--- src/rtl/deserial_frame_rx.sv ---
// deserial_frame_rx: framed serial receiver.
// Oversamples serial_clk/serial_i on clk_i, hunts for HEADER, shifts payload bits until
// FOOTER is seen, then presents an LSB-aligned payload and its length on a single-entry
// valid/ready output register.
// Ports:
//   clk_i, rst_i        system clock, synchronous active-high reset
//   en_i                receiver enable (low: abort silently, stay in HUNT)
//   serial_clk/serial_i asynchronous serial bit clock and data
//   dat_o, len_o        payload (bits >= len_o are zero) and payload length
//   valid_o, ready_i    output handshake
//   err_o               1-cycle pulse on length overrun or timeout
//   ovf_o               1-cycle pulse when a completed frame is dropped
//   frm_cnt_o           count of frames loaded to the output (wraps)
module deserial_frame_rx #(
   parameter int unsigned      MAX_BITS  = 32,
   parameter int unsigned      HDR_W     = 4,
   parameter logic [HDR_W-1:0] HEADER    = HDR_W'(4'b1010),
   parameter int unsigned      FTR_W     = 4,
   parameter logic [FTR_W-1:0] FOOTER    = FTR_W'(4'b0111),
   parameter bit               MSB_FIRST = 1'b1,
   parameter bit               CLK_EDGE  = 1'b0,
   parameter int unsigned      TIMEOUT   = 1024
) (
   input  logic                              clk_i,
   input  logic                              rst_i,
   input  logic                              en_i,
   input  logic                              serial_clk,
   input  logic                              serial_i,
   output logic [MAX_BITS-1:0]               dat_o,
   output logic [$clog2(MAX_BITS+1)-1:0]     len_o,
   output logic                              valid_o,
   input  logic                              ready_i,
   output logic                              err_o,
   output logic                              ovf_o,
   output logic [15:0]                       frm_cnt_o
);

   localparam int unsigned LEN_W  = $clog2(MAX_BITS + 1);
   localparam int unsigned SR_W   = MAX_BITS + FTR_W;
   localparam int unsigned CNT_W  = $clog2(SR_W + 1);
   localparam int unsigned IDLE_W = $clog2(TIMEOUT);

   typedef enum logic {S_HUNT = 1'b0, S_DATA = 1'b1} state_e;

   state_e              state_q, state_d;

   logic                sclk_s1, sclk_s2, sclk_s3;
   logic                sdat_s1, sdat_s2;
   logic [HDR_W-1:0]    hunt_sr;
   logic [SR_W-1:0]     data_sr;
   logic [CNT_W-1:0]    cnt;
   logic [IDLE_W-1:0]   idle_cnt;

   logic                edge_c, bit_c;
   logic [HDR_W-1:0]    hunt_shift_c;
   logic [SR_W-1:0]     data_shift_c;
   logic [CNT_W-1:0]    cnt_inc_c;
   logic                hdr_hit_c, ftr_hit_c, ovr_c, tmo_c;
   logic                done_c, err_c;
   logic [LEN_W-1:0]    len_c;
   logic [MAX_BITS-1:0] payload_c, rev_full_c, mask_c, fmt_c;

   // Synchronisers; serial_i is taken from the same stage as the clock edge.
   always_ff @(posedge clk_i) begin
      if (rst_i) begin
         sclk_s1 <= 1'b0;
         sclk_s2 <= 1'b0;
         sclk_s3 <= 1'b0;
         sdat_s1 <= 1'b0;
         sdat_s2 <= 1'b0;
      end else begin
         sclk_s1 <= serial_clk;
         sclk_s2 <= sclk_s1;
         sclk_s3 <= sclk_s2;
         sdat_s1 <= serial_i;
         sdat_s2 <= sdat_s1;
      end
   end

   assign edge_c = CLK_EDGE ? (sclk_s3 & ~sclk_s2) : (sclk_s2 & ~sclk_s3);
   assign bit_c  = sdat_s2;

   // Shift candidates: newest bit enters at bit 0, so MSB of a window is the oldest bit.
   assign hunt_shift_c = HDR_W'({hunt_sr, bit_c});
   assign data_shift_c = SR_W'({data_sr, bit_c});
   assign cnt_inc_c    = cnt + CNT_W'(1);

   assign hdr_hit_c = edge_c && (hunt_shift_c == HEADER);
   assign ftr_hit_c = edge_c && (cnt_inc_c >= CNT_W'(FTR_W))
                      && (data_shift_c[FTR_W-1:0] == FOOTER);
   assign ovr_c     = edge_c && !ftr_hit_c && (cnt_inc_c == CNT_W'(SR_W));
   assign tmo_c     = !edge_c && (idle_cnt == IDLE_W'(TIMEOUT - 1));

   // Payload formatting: drop footer, optionally reverse over len bits, mask above len.
   assign len_c     = LEN_W'(cnt_inc_c - CNT_W'(FTR_W));
   assign payload_c = MAX_BITS'(data_shift_c >> FTR_W);

   for (genvar g = 0; g < MAX_BITS; g++) begin : g_rev
      assign rev_full_c[g] = payload_c[MAX_BITS-1-g];
   end

   assign mask_c = ~({MAX_BITS{1'b1}} << len_c);
   assign fmt_c  = (MSB_FIRST ? payload_c : (rev_full_c >> (LEN_W'(MAX_BITS) - len_c))) & mask_c;

   // FSM state register.
   always_ff @(posedge clk_i) begin
      if (rst_i) state_q <= S_HUNT;
      else       state_q <= state_d;
   end

   // FSM next state.
   always_comb begin
      state_d = state_q;
      if (!en_i) begin
         state_d = S_HUNT;
      end else begin
         case (state_q)
            S_HUNT:  if (hdr_hit_c) state_d = S_DATA;
            S_DATA:  if (ftr_hit_c || ovr_c || tmo_c) state_d = S_HUNT;
            default: state_d = S_HUNT;
         endcase
      end
   end

   // FSM decoded outputs.
   always_comb begin
      done_c = 1'b0;
      err_c  = 1'b0;
      if (en_i && (state_q == S_DATA)) begin
         done_c = ftr_hit_c;
         err_c  = ovr_c || tmo_c;
      end
   end

   // Hunt/data shift registers, bit and idle counters, output register.
   always_ff @(posedge clk_i) begin
      if (rst_i) begin
         hunt_sr   <= '0;
         data_sr   <= '0;
         cnt       <= '0;
         idle_cnt  <= '0;
         dat_o     <= '0;
         len_o     <= '0;
         valid_o   <= 1'b0;
         err_o     <= 1'b0;
         ovf_o     <= 1'b0;
         frm_cnt_o <= '0;
      end else begin
         err_o <= err_c;
         ovf_o <= 1'b0;

         // Hunt register is zero outside HUNT so every re-entry starts clean.
         if (en_i && (state_q == S_HUNT)) begin
            if (hdr_hit_c)   hunt_sr <= '0;
            else if (edge_c) hunt_sr <= hunt_shift_c;
         end else begin
            hunt_sr <= '0;
         end

         if (en_i && (state_q == S_DATA)) begin
            if (edge_c) begin
               data_sr  <= data_shift_c;
               cnt      <= cnt_inc_c;
               idle_cnt <= '0;
            end else begin
               idle_cnt <= idle_cnt + IDLE_W'(1);
            end
         end else begin
            data_sr  <= '0;
            cnt      <= '0;
            idle_cnt <= '0;
         end

         // Single-entry output; an accept in the completion cycle frees it for the new frame.
         if (done_c && valid_o && !ready_i) begin
            ovf_o <= 1'b1;
         end else if (done_c) begin
            dat_o     <= fmt_c;
            len_o     <= len_c;
            valid_o   <= 1'b1;
            frm_cnt_o <= frm_cnt_o + 16'd1;
         end else if (valid_o && ready_i) begin
            dat_o   <= '0;
            len_o   <= '0;
            valid_o <= 1'b0;
         end
      end
   end

endmodule

--- config.mk ---
export PLATFORM = asap7
export DESIGN_NAME = deserial_frame_rx
export DESIGN_NICKNAME = d
export VERILOG_FILES = /design/src/rtl/deserial_frame_rx.sv
export SDC_FILE = /design/constraint.sdc
export NUM_CORES = 1
export LEC_CHECK = 0
export BUFFER_PORTS_ARGS = -buffer_cell BUFx2_ASAP7_75t_R
export CAP_MARGIN = 20
export CORE_MARGIN = 1
export CORE_UTILIZATION = 55
export CORNER = TC
export CTS_CLUSTER_DIAMETER = 30
export CTS_CLUSTER_SIZE = 40
export DETAILED_ROUTE_END_ITERATION = 7
export PLACE_DENSITY_LB_ADDON = 0.2
export SLEW_MARGIN = 20
export SYNTH_ARGS = -nofsm -noshare
export SYNTH_HDL_FRONTEND = slang
export SYNTH_SLANG_ARGS = --single-unit
--- constraint.sdc ---
# times in ps, capacitances in fF
create_clock -name clk_i -period 550 [get_ports clk_i]
set_clock_uncertainty 5 [all_clocks]
set_input_delay 137.5 -clock clk_i [delete_from_list [all_inputs] [get_ports clk_i]]
set_output_delay 137.5 -clock clk_i [all_outputs]
set_load 1 [all_outputs]
== Yosys cells after proc, flatten, opt, wreduce, memory -nomap -nowiden ==
Index checks and enable logic that the tools add are counted.

* Register bits after elaboration: 117
* Output and inout port bits: 57
* Logic and storage cells: 70

* Add/sub/neg operators: 4
* Magnitude comparators: 1
* Equal/unequal tests: 4
* Shift-type cells: 1
* Mux-type cells: 11
* Bitwise gates (word level): 9
* Reductions and logical operators: 24

{| class="wikitable"
|+ Operators by type and width
! operator !! number
|-
| two-way mux 32 bit || 2
|-
| AND 32 bit || 1
|-
| inverter 32 bit || 1
|-
| left shift 32 x 6 -> 32 bit (first input constant) || 1
|-
| adder 16 x 1 -> 16 bit (second input constant) || 1
|-
| two-way mux 6 bit || 2
|-
| logical AND 1 bit || 11
|-
| adder 10 x 1 -> 10 bit (second input constant) || 1
|-
| equality test 10 bit (second input constant) || 1
|-
| adder 6 x 1 -> 6 bit (second input constant) || 1
|-
| equality test 6 bit (second input constant) || 1
|-
| >= comparator 6 x 3 -> 1 bit (second input constant) || 1
|-
| two-way mux 1 bit || 6
|-
| inverter 1 bit || 6
|-
| OR reduction 3 bit || 2
|-
| subtractor 6 x 3 -> 6 bit (second input constant) || 1
|-
| equality test 4 x 3 -> 1 bit (second input constant) || 1
|-
| equality test 4 bit (second input constant) || 1
|-
| AND reduction 2 bit || 2
|-
| OR reduction 2 bit || 2
|-
| logical NOT 1 bit || 3
|-
| logical OR 1 bit || 3
|-
| one-hot mux 1 bit (2 select lines) || 1
|-
| nonzero test 2 bit || 1
|-
| AND 1 bit || 1
|}

== Logic depth before layout (Yosys ltp) ==
Gate-level depths: netlist of run 1.

* Depth after elaboration: 11
* Depth in mapped cells: 8
* Depth with buffers taken out: 5

== Worst setup path before layout of run 1 ==
No wires, ideal clock.

* Path type: input -> register
* Start point: in rst_i
* End point: reg data_sr[2]
* Library setup time: 20.1 ps
* Arrival: 307.9 ps
* Data required time: 524.9 ps
* Path slack: 217.0 ps
* Cell stages on the path: 5
* Buffers on the path: 2
* Path through: BUFx2 > INVx1 > AND3x1 > BUFx2 > OA211x2

* Cells in the longest elaborated chain, start to end: 1

{| class="wikitable"
|+ Ends and longest elaborated chain
! element !! RTL line !! RTL
|-
| from (decl) || 25 || <nowiki>input logic rst_i,</nowiki>
|-
| OR reduction 2 bit (no line) || -- ||
|-
| to (signal assigned) || 162 || <nowiki>data_sr <= data_shift_c;</nowiki>
|-
| to (decl) || 50 || <nowiki>logic [SR_W-1:0] data_sr;</nowiki>
|}

No other way between the ends.
A chain may end at the register's enable or synchronous reset.

== Worst setup path in the final report of run 1 ==
* Start point: reg cnt[4]
* End point: reg frm_cnt_o[11]

* Cells in the longest elaborated chain, start to end: 9

{| class="wikitable"
|+ Ends and longest elaborated chain
! element !! RTL line !! RTL
|-
| from (decl) || 51 || <nowiki>logic [CNT_W-1:0] cnt;</nowiki>
|-
| from (signal assigned) || 163 || <nowiki>cnt <= cnt_inc_c;</nowiki>
|-
| adder 6 x 1 -> 6 bit (*) || 86 || <nowiki>assign cnt_inc_c = cnt + CNT_W'(1);</nowiki>
|-
| >= comparator 6 x 3 -> 1 bit (*) || 89 || <nowiki>assign ftr_hit_c = edge_c && (cnt_inc_c >= CNT_W'(FTR_W))</nowiki>
|-
| logical AND 1 bit (*) || 89 ||
|-
| logical AND 1 bit (*) || 90 || <nowiki>&& (data_shift_c[FTR_W-1:0] == FOOTER);</nowiki>
|-
| two-way mux 1 bit (*) || 129 || <nowiki>if (en_i && (state_q == S_DATA)) begin</nowiki>
|-
| logical AND 1 bit (2 in series) || 175 || <nowiki>if (done_c && valid_o && !ready_i) begin</nowiki>
|-
| inverter 1 bit (no line) || -- ||
|-
| AND reduction 2 bit (no line) (*) || -- ||
|-
| to (signal assigned) || 181 || <nowiki>frm_cnt_o <= frm_cnt_o + 16'd1;</nowiki>
|-
| to (decl) || 35 || <nowiki>output logic [15:0] frm_cnt_o</nowiki>
|}

Every way passes the cells marked *; elsewhere a longest branch is shown, timed or not.

==> run summary, run 1 <==
WHS Path Cells = 1
largest net degree at the start of global routing = 45
layout overhead on the synthesized area = 12.9%
vias per inst = 7.50
yosys warns = 1
clock sink count = 117
r2r setup slk = 133 ps
CP Data Arrival Time = 476 ps
FF+latch count, synth = 117
final setup fails = 0
Placed Cells = 747
Reg2Reg Depth = 6
Min Hold Slack = 44.5 ps
top achievable clock speed = 2400 MHz
share of layout cells above drive strength 1 = 0.318
crit path capture type = flip-flop
Die H = 14.1 um
Slowest-stage cell, CP = DFFHQNx1
drt initial violations = 179
Starting Density = 0.563
final instance area = 91.0 um^2
worst path required time = 609 ps
synthesized net count = 639
setup TNS = 0 ps
critical path class = reg -> reg
worst skew pair latency = 84 ps
R2R Path Start = cnt[4]
post-synthesis average cell area = 0.127 um^2
first drt pass iteration count = 4
vias = 5846
Max-Slew Margin vs Limit = 0.332
most used cell, CP = OR5x1
CTS tree = done
sw frac = 0.216
hold_sp = sclk_s1
clock slew at reported path FFs = 15 ps
H-tree Lvls = 4
count of input and output buffers = 62
max-cap viol count = 0
Static Leakage = 89.6 nW
CTS Buf Count = 17
cts hold-fix bufs = 0
ANT nets after route = 0
peak supply drop = 2470 uV
sw power = 0.126 mW
Hold WC Path Type = reg -> reg
Power Internal = 0.459 mW
post-CTS sizing = 0
Critical path buffers and inverters = 1
Setup crit start kind = flip-flop
clock power share = 0.546
setup repair bufs after CTS = 0
WL final = 1.62 mm
cells after synthesis = 633
Core ar. = 143 um^2
Comb pwr share = 0.020
row cnt = 44
root buffer cell = BUFx4
fill count = 709
R2R Path End = frm_cnt_o[11]
Remaining DRCs = 0
critical path, cell by cell = OR5x1 > OAI22x1 > OR4x1 > BUFx6f > OR5x1 > AOI221x1
PwrDens = 6430 nW/um^2
Synth cell types = 34
sequential share of the synthesized area = 0.423
Mapped Area = 80.6 um^2
Place WS = 134 ps
Min-Delay Endpoint = sclk_s2
Die ar. = 199 um^2
vias in the first global route = 5303
Final Hold Viols = 0
final cell count without fillers = 779
Area after DPL = 84.8 um^2
worst-margin pin slew = 214 ps
max incr delay on CP = 105 ps
Routed wire per std cell = 2.08 um
Horiz. Die Dim = 14.1 um
RSZ-0062 raised after global routing = false
dpl hpwl = 1.13 mm
crit path time final = 417 ps
gr usage total = 0.101
Clock Tree Buf Depth = 2
Final period util = 0.758
IO Pins = 63
crit-path max FO = 17
setup ws final = 133 ps
status = completed
RePlAce Congestion = 0.577
GRT overflow = 0
ant diodes = 0
nets@finish = 684
Crit path max-delay family = simple AND/OR/NAND/NOR gates
Final Max Tran Viols = 0
Seq pwr share = 0.435
first-pass GRT wire length = 2.56 mm
==> through the flow <==
| step | util | power [mW] |
|---|---|---|
| floorplan | - | 0.273 |
| global placement | 0.593 | 0.274 |
| detailed placement | 0.593 | 0.274 |
| CTS | 0.636 | 0.587 |
| global route | 0.636 | 0.596 |
| finish | 0.636 | 0.585 |
==> worst max-delay path by stage <==
stage | start | to | slack (ps) | depth (start not counted)
2_1_floorplan | rst_i | data_sr[2] | 217 | 5
3_3_place_gp | ready_i | frm_cnt_o[11] | 138 | 6
3_5_place_dp | ready_i | frm_cnt_o[11] | 134 | 6
4_1_cts | cnt[4] | frm_cnt_o[11] | 140 | 6
5_1_grt | cnt[4] | frm_cnt_o[11] | 126 | 6
6_report | cnt[4] | frm_cnt_o[11] | 133 | 6
==> flip-flops by register name, summed over array words and instances, names as in the netlist <==
name,cells
ovf_o,1
data_sr,35
hunt_sr,3
err_o,1
sclk_s1,1
sclk_s3,1
len_o,6
sclk_s2,1
bit_c,1
state_q,1
dat_o,32
frm_cnt_o,16
idle_cnt,10
cnt,6
sdat_s1,1
valid_o,1
==> kinds of logic (layout without fill, tap and decap cells) <==
kind of cell    Yosys count  in the layout  share of synthesized area
compound gates          154            154                      0.222
buf+inv                 152            210                      0.105
simple gates            201            201                      0.233
flops                   117            117                      0.423
xor+xnor                  9              9                     0.0179
==> cell usage after synthesis (all sizes together) <==
cell    count  area share
AO221       1      0.0018
NOR2       30       0.033
OR4        13       0.016
OR2        11       0.012
XOR2        3      0.0060
AND3       26       0.028
OA21       17       0.022
OR3        61       0.066
AOI211      1      0.0022
OAI22      16       0.029
NAND2      22       0.024
NAND3       2      0.0040
AO222       1      0.0022
OR5         6      0.0087
XNOR2       6       0.012
DFFHQN    117        0.42
AND5        1      0.0014
BUF        46       0.047
AND4        7      0.0092
AOI21      13       0.019
INV       106       0.058
AOI221      1      0.0025
NOR3        7       0.014
AO21       33       0.036
OAI21      10       0.014
OA33       13       0.024
AND2       15       0.016
OA22        1      0.0018
OA211      47       0.068
==> power by group through the flow <==
stage | sequential, mW | combinational, mW | clock (mW)
after floorplan | 0.262 | 0.0111 | 0
after global placement | 0.262 | 0.0114 | 0
after detailed placement | 0.262 | 0.0115 | 0
after CTS | 0.254 | 0.0116 | 0.321
after global routing | 0.254 | 0.0121 | 0.330
final | 0.254 | 0.0115 | 0.319
==> per-layer routing <==
layer | wire length, um | part of all wire | vias to the layer above | GRT usage
M7 | 0 | 0 | - | 0
M6 | 0 | 0 | 0 | 0
M5 | 49 | 0.030 | 0 | 0.0308
M4 | 148 | 0.091 | 55 | 0.0320
M3 | 828 | 0.51 | 381 | 0.206
M2 | 594 | 0.37 | 3140 | 0.223
M1 | - | - | 2270 | -
==> layout make-up <==
| class | count | area (um^2) | area share |
|---|---|---|---|
| tap | 88 | 2.57 | 0.0282 |
| inverter | 106 | 4.64 | 0.0510 |
| sequential | 117 | 34.1 | 0.375 |
| clock buffer | 22 | 5.00 | 0.0550 |
| timing repair buffer | 72 | 5.45 | 0.0599 |
| clock inverter | 10 | 1.14 | 0.0125 |
| multi-input combinational | 364 | 38.1 | 0.418 |
==> cell usage in the layout (no fill, tap or decap), types with 22 or more instances in the layout <==
cell / n
NAND2x1: 22
OR3x1: 61
NOR2x1: 30
AO21x1: 33
DFFHQNx1: 117
INVx1: 106
OA211x2: 47
BUFx2: 62
AND3x1: 26
Power figures use the tool's default switching activity.
==> inputs of run 2 (changes only) <==
Settings changed: ABC_AREA set to 1.
Clock period 550 ps to 420 ps, I/O delays scaled along.
==> run summary, run 2 <==
top cells by count, synth = 121 x INVx1, 117 x DFFHQNx1, 101 x NAND2x1, 77 x NOR2x1, 49 x AOI21x1 (was 117 x DFFHQNx1, 106 x INVx1, 61 x OR3x1, 47 x OA211x2, 38 x BUFx2)
Remaining DRCs = 0 (unchanged)
Starting Density = 0.568 (was 0.563)
setup repair bufs after CTS = 0 (unchanged)
clock slew at reported path FFs = 14 ps (was 15 ps)
Yosys top cell area share = 0.398 (was 0.423)
max-cap viol count = 0 (unchanged)
nets@finish = 749 (was 684)
most used cell, CP = AOI21x1 (was OR5x1)
CP Data Arrival Time = 465 ps (was 476 ps)
XOR/XNOR Fraction of Synth Area = 0.0262 (was 0.0179)
Seq. cell area = 34.1 um^2 (unchanged)
most frequent cells in the layout = 121 x INVx1, 117 x DFFHQNx1, 101 x NAND2x1 (was 117 x DFFHQNx1, 106 x INVx1, 62 x BUFx2)
largest registers = data_sr (35), dat_o (32), frm_cnt_o (16) (unchanged)
Hold WC Path Type = in -> reg (was reg -> reg)
first drt pass iteration count = 4 (unchanged)
count of input and output buffers = 62 (unchanged)
largest register by flop count = data_sr (unchanged)
drt initial violations = 128 (was 179)
RePlAce Congestion = 0.579 (was 0.577)
clock sink count = 117 (unchanged)
Clock Tree Buf Depth = 2 (unchanged)
final instance area = 97.5 um^2 (was 91.0 um^2)
IO Pins = 63 (unchanged)
Routed wire per std cell = 1.74 um (was 2.08 um)
status = completed (unchanged)
sequential share of the synthesized area = 0.398 (was 0.423)
ant diodes = 0 (unchanged)
first-pass GRT wire length = 2.46 mm (was 2.56 mm)
Synth cell types = 29 (was 34)
crit path time final = 399 ps (was 417 ps)
count leader, synth = INVx1 (was DFFHQNx1)
yosys warns = 1 (unchanged)
dpl hpwl = 1.09 mm (was 1.13 mm)
ranking of synthesized cells by area = DFFHQNx1 40%, NAND2x1 10%, NOR2x1 7.9% (was DFFHQNx1 42%, OA211x2 6.8%, OR3x1 6.6%)
cts hold-fix bufs = 0 (unchanged)
Mapped Area = 85.8 um^2 (was 80.6 um^2)
Slowest-stage cell, CP = DFFHQNx1 (unchanged)
Core ar. = 151 um^2 (was 143 um^2)
Top FF cell, synth = DFFHQNx1 (unchanged)
area of the multi-input gates = 43.3 um^2 (was 38.1 um^2)
PwrDens = 7970 nW/um^2 (was 6430 nW/um^2)
fill count = 829 (was 709)
max incr delay on CP = 86 ps (was 105 ps)
CTS Buf Count = 17 (unchanged)
gr usage total = 0.0900 (was 0.101)
row cnt = 45 (was 44)
sw power = 0.151 mW (was 0.126 mW)
worst skew pair latency = 83 ps (was 84 ps)
CTS tree = done (unchanged)
Seq pwr share = 0.428 (was 0.435)
Comb pwr share = 0.012 (was 0.020)
critical path, cell by cell = NOR2x2 > NAND3x1 > XOR2x2 > AOI21x1 > NAND2x2 > NOR2x1 > BUFx6f > NAND2x1 > AOI21x1 (was OR5x1 > OAI22x1 > OR4x1 > BUFx6f > OR5x1 > AOI221x1)
complex-gate fraction of the synthesized area = 0.217 (was 0.222)
Die H = 14.5 um (was 14.1 um)
Largest register FFs = 35 (unchanged)
critical path class = reg -> reg (unchanged)
commonest non-fill, non-tap cell in the layout = INVx1 (was DFFHQNx1)
vias per inst = 6.58 (was 7.50)
GRT overflow = 0 (unchanged)
post-synthesis average cell area = 0.125 um^2 (was 0.127 um^2)
Simple-Gate Fraction of Synth Area = 0.261 (was 0.233)
share of layout cells above drive strength 1 = 0.206 (was 0.318)
RSZ-0062 raised after global routing = false (unchanged)
Power Internal = 0.626 mW (was 0.459 mW)
cells after synthesis = 686 (was 633)
vias in the first global route = 5244 (was 5303)
vias = 5570 (was 5846)
Die ar. = 210 um^2 (was 199 um^2)
worst-margin pin slew = 173 ps (was 214 ps)
peak supply drop = 2690 uV (was 2470 uV)
Final Max Tran Viols = 0 (unchanged)
setup TNS = 0 ps (unchanged)
layout overhead on the synthesized area = 13.7% (was 12.9%)
WL final = 1.47 mm (was 1.62 mm)
root buffer cell = BUFx4 (unchanged)
H-tree Lvls = 4 (unchanged)
post-CTS sizing = 0 (unchanged)
Area after DPL = 91.3 um^2 (was 84.8 um^2)
crit path capture type = flip-flop (unchanged)
Horiz. Die Dim = 14.5 um (was 14.1 um)
ANT nets after route = 0 (unchanged)
Final period util = 0.951 (was 0.758)
largest family of logic cells by synthesized area = simple AND/OR/NAND/NOR gates (unchanged)
cell taking the most area after synthesis = DFFHQNx1 (unchanged)
synthesized net count = 692 (was 639)
Setup crit start kind = flip-flop (unchanged)
clock power share = 0.560 (was 0.546)
Post-synth ARST share = 0 (unchanged)
top achievable clock speed = 2500 MHz (was 2400 MHz)
final setup fails = 0 (unchanged)
sw frac = 0.194 (was 0.216)
FF+latch count, synth = 117 (unchanged)
worst path required time = 485 ps (was 609 ps)
area share of fa/ha/maj cells after synthesis = 0 (unchanged)
largest net degree at the start of global routing = 40 (was 45)
crit-path max FO = 38 (was 17)
Final Hold Viols = 0 (unchanged)
Static Leakage = 92.2 nW (was 89.6 nW)
Max-Slew Margin vs Limit = 0.459 (was 0.332)
-- run 2: cell count changes in the layout (fill, tap and decap cells not counted), sizes merged, moves of 25 or more --
cell	before	now
OA211	47	0
AOI21	13	49
AO22	0	35
OR3	61	8
NAND2	22	103
AO21	33	8
NOR2	30	78
-- run 2: path summary, 6_finish.rpt --
check | from | endpoint | slack, ps | cells past startpoint
max | cnt[0] | dat_o[12] | 21 | 9
min | serial_i | sdat_s1 | 37 | 2
max reg2reg | cnt[0] | dat_o[12] | 21 | 9
min reg2reg | sclk_s1 | sclk_s2 | 43 | 1
-- run 2: final cells by class --
class,count,share of cell area
inverters,123,0.0555
well taps,90,0.0269
flip-flops and latches,117,0.350
clock buffers,26,0.0588
multi-input cells,410,0.444
clock inverters,6,0.00508
repair buffers,74,0.0595
-- run 2: stage by stage --
step / std cells / worst slack, ps / power [mW] / util / hold slack [ps]
after floorplan: 686 / 71.3 / 0.351 / - / 43.9
after global placement: 814 / 44.6 / 0.352 / 0.605 / 44.4
after detailed placement: 814 / 37.6 / 0.352 / 0.605 / 44.7
after CTS: 846 / 37.5 / 0.781 / 0.646 / 34.6
after global routing: 846 / 8.45 / 0.792 / 0.646 / 32.9
final: 846 / 20.7 / 0.777 / 0.646 / 37.5
-- run 2: layer usage --
metal | track usage | vias up | share of wire | wire length, um
M7 | 0 | - | 0 | 0
M6 | 0 | 0 | 0.0020 | 3
M5 | 0.0293 | 2 | 0.029 | 42
M4 | 0.0279 | 60 | 0.074 | 109
M3 | 0.168 | 232 | 0.47 | 684
M2 | 0.216 | 2989 | 0.43 | 629
M1 | - | 2287 | - | -
-- run 2: power groups by stage --
stage	sequential, mW	combinational, mW	clock (mW)
2_1_floorplan	0.343	0.00808	0
3_3_place_gp	0.343	0.00934	0
3_5_place_dp	0.343	0.00936	0
4_1_cts	0.333	0.00940	0.439
5_1_grt	0.332	0.00986	0.450
6_report	0.333	0.00928	0.435
-- run 2: cell families after synthesis --
family,after synthesis
XOR/XNOR,14
buffers and inverters,159
AND/OR/NAND/NOR,239
AO/OA/AOI/OAI,157
flip-flops,117
-- run 2: critical path, delay by kind of cell (launching register included) --
family / cells / cell delay (ps)
xor+xnor: 1 / 32
flops: 1 / 86
buf+inv: 1 / 32
compound gates: 2 / 32
simple gates: 5 / 166
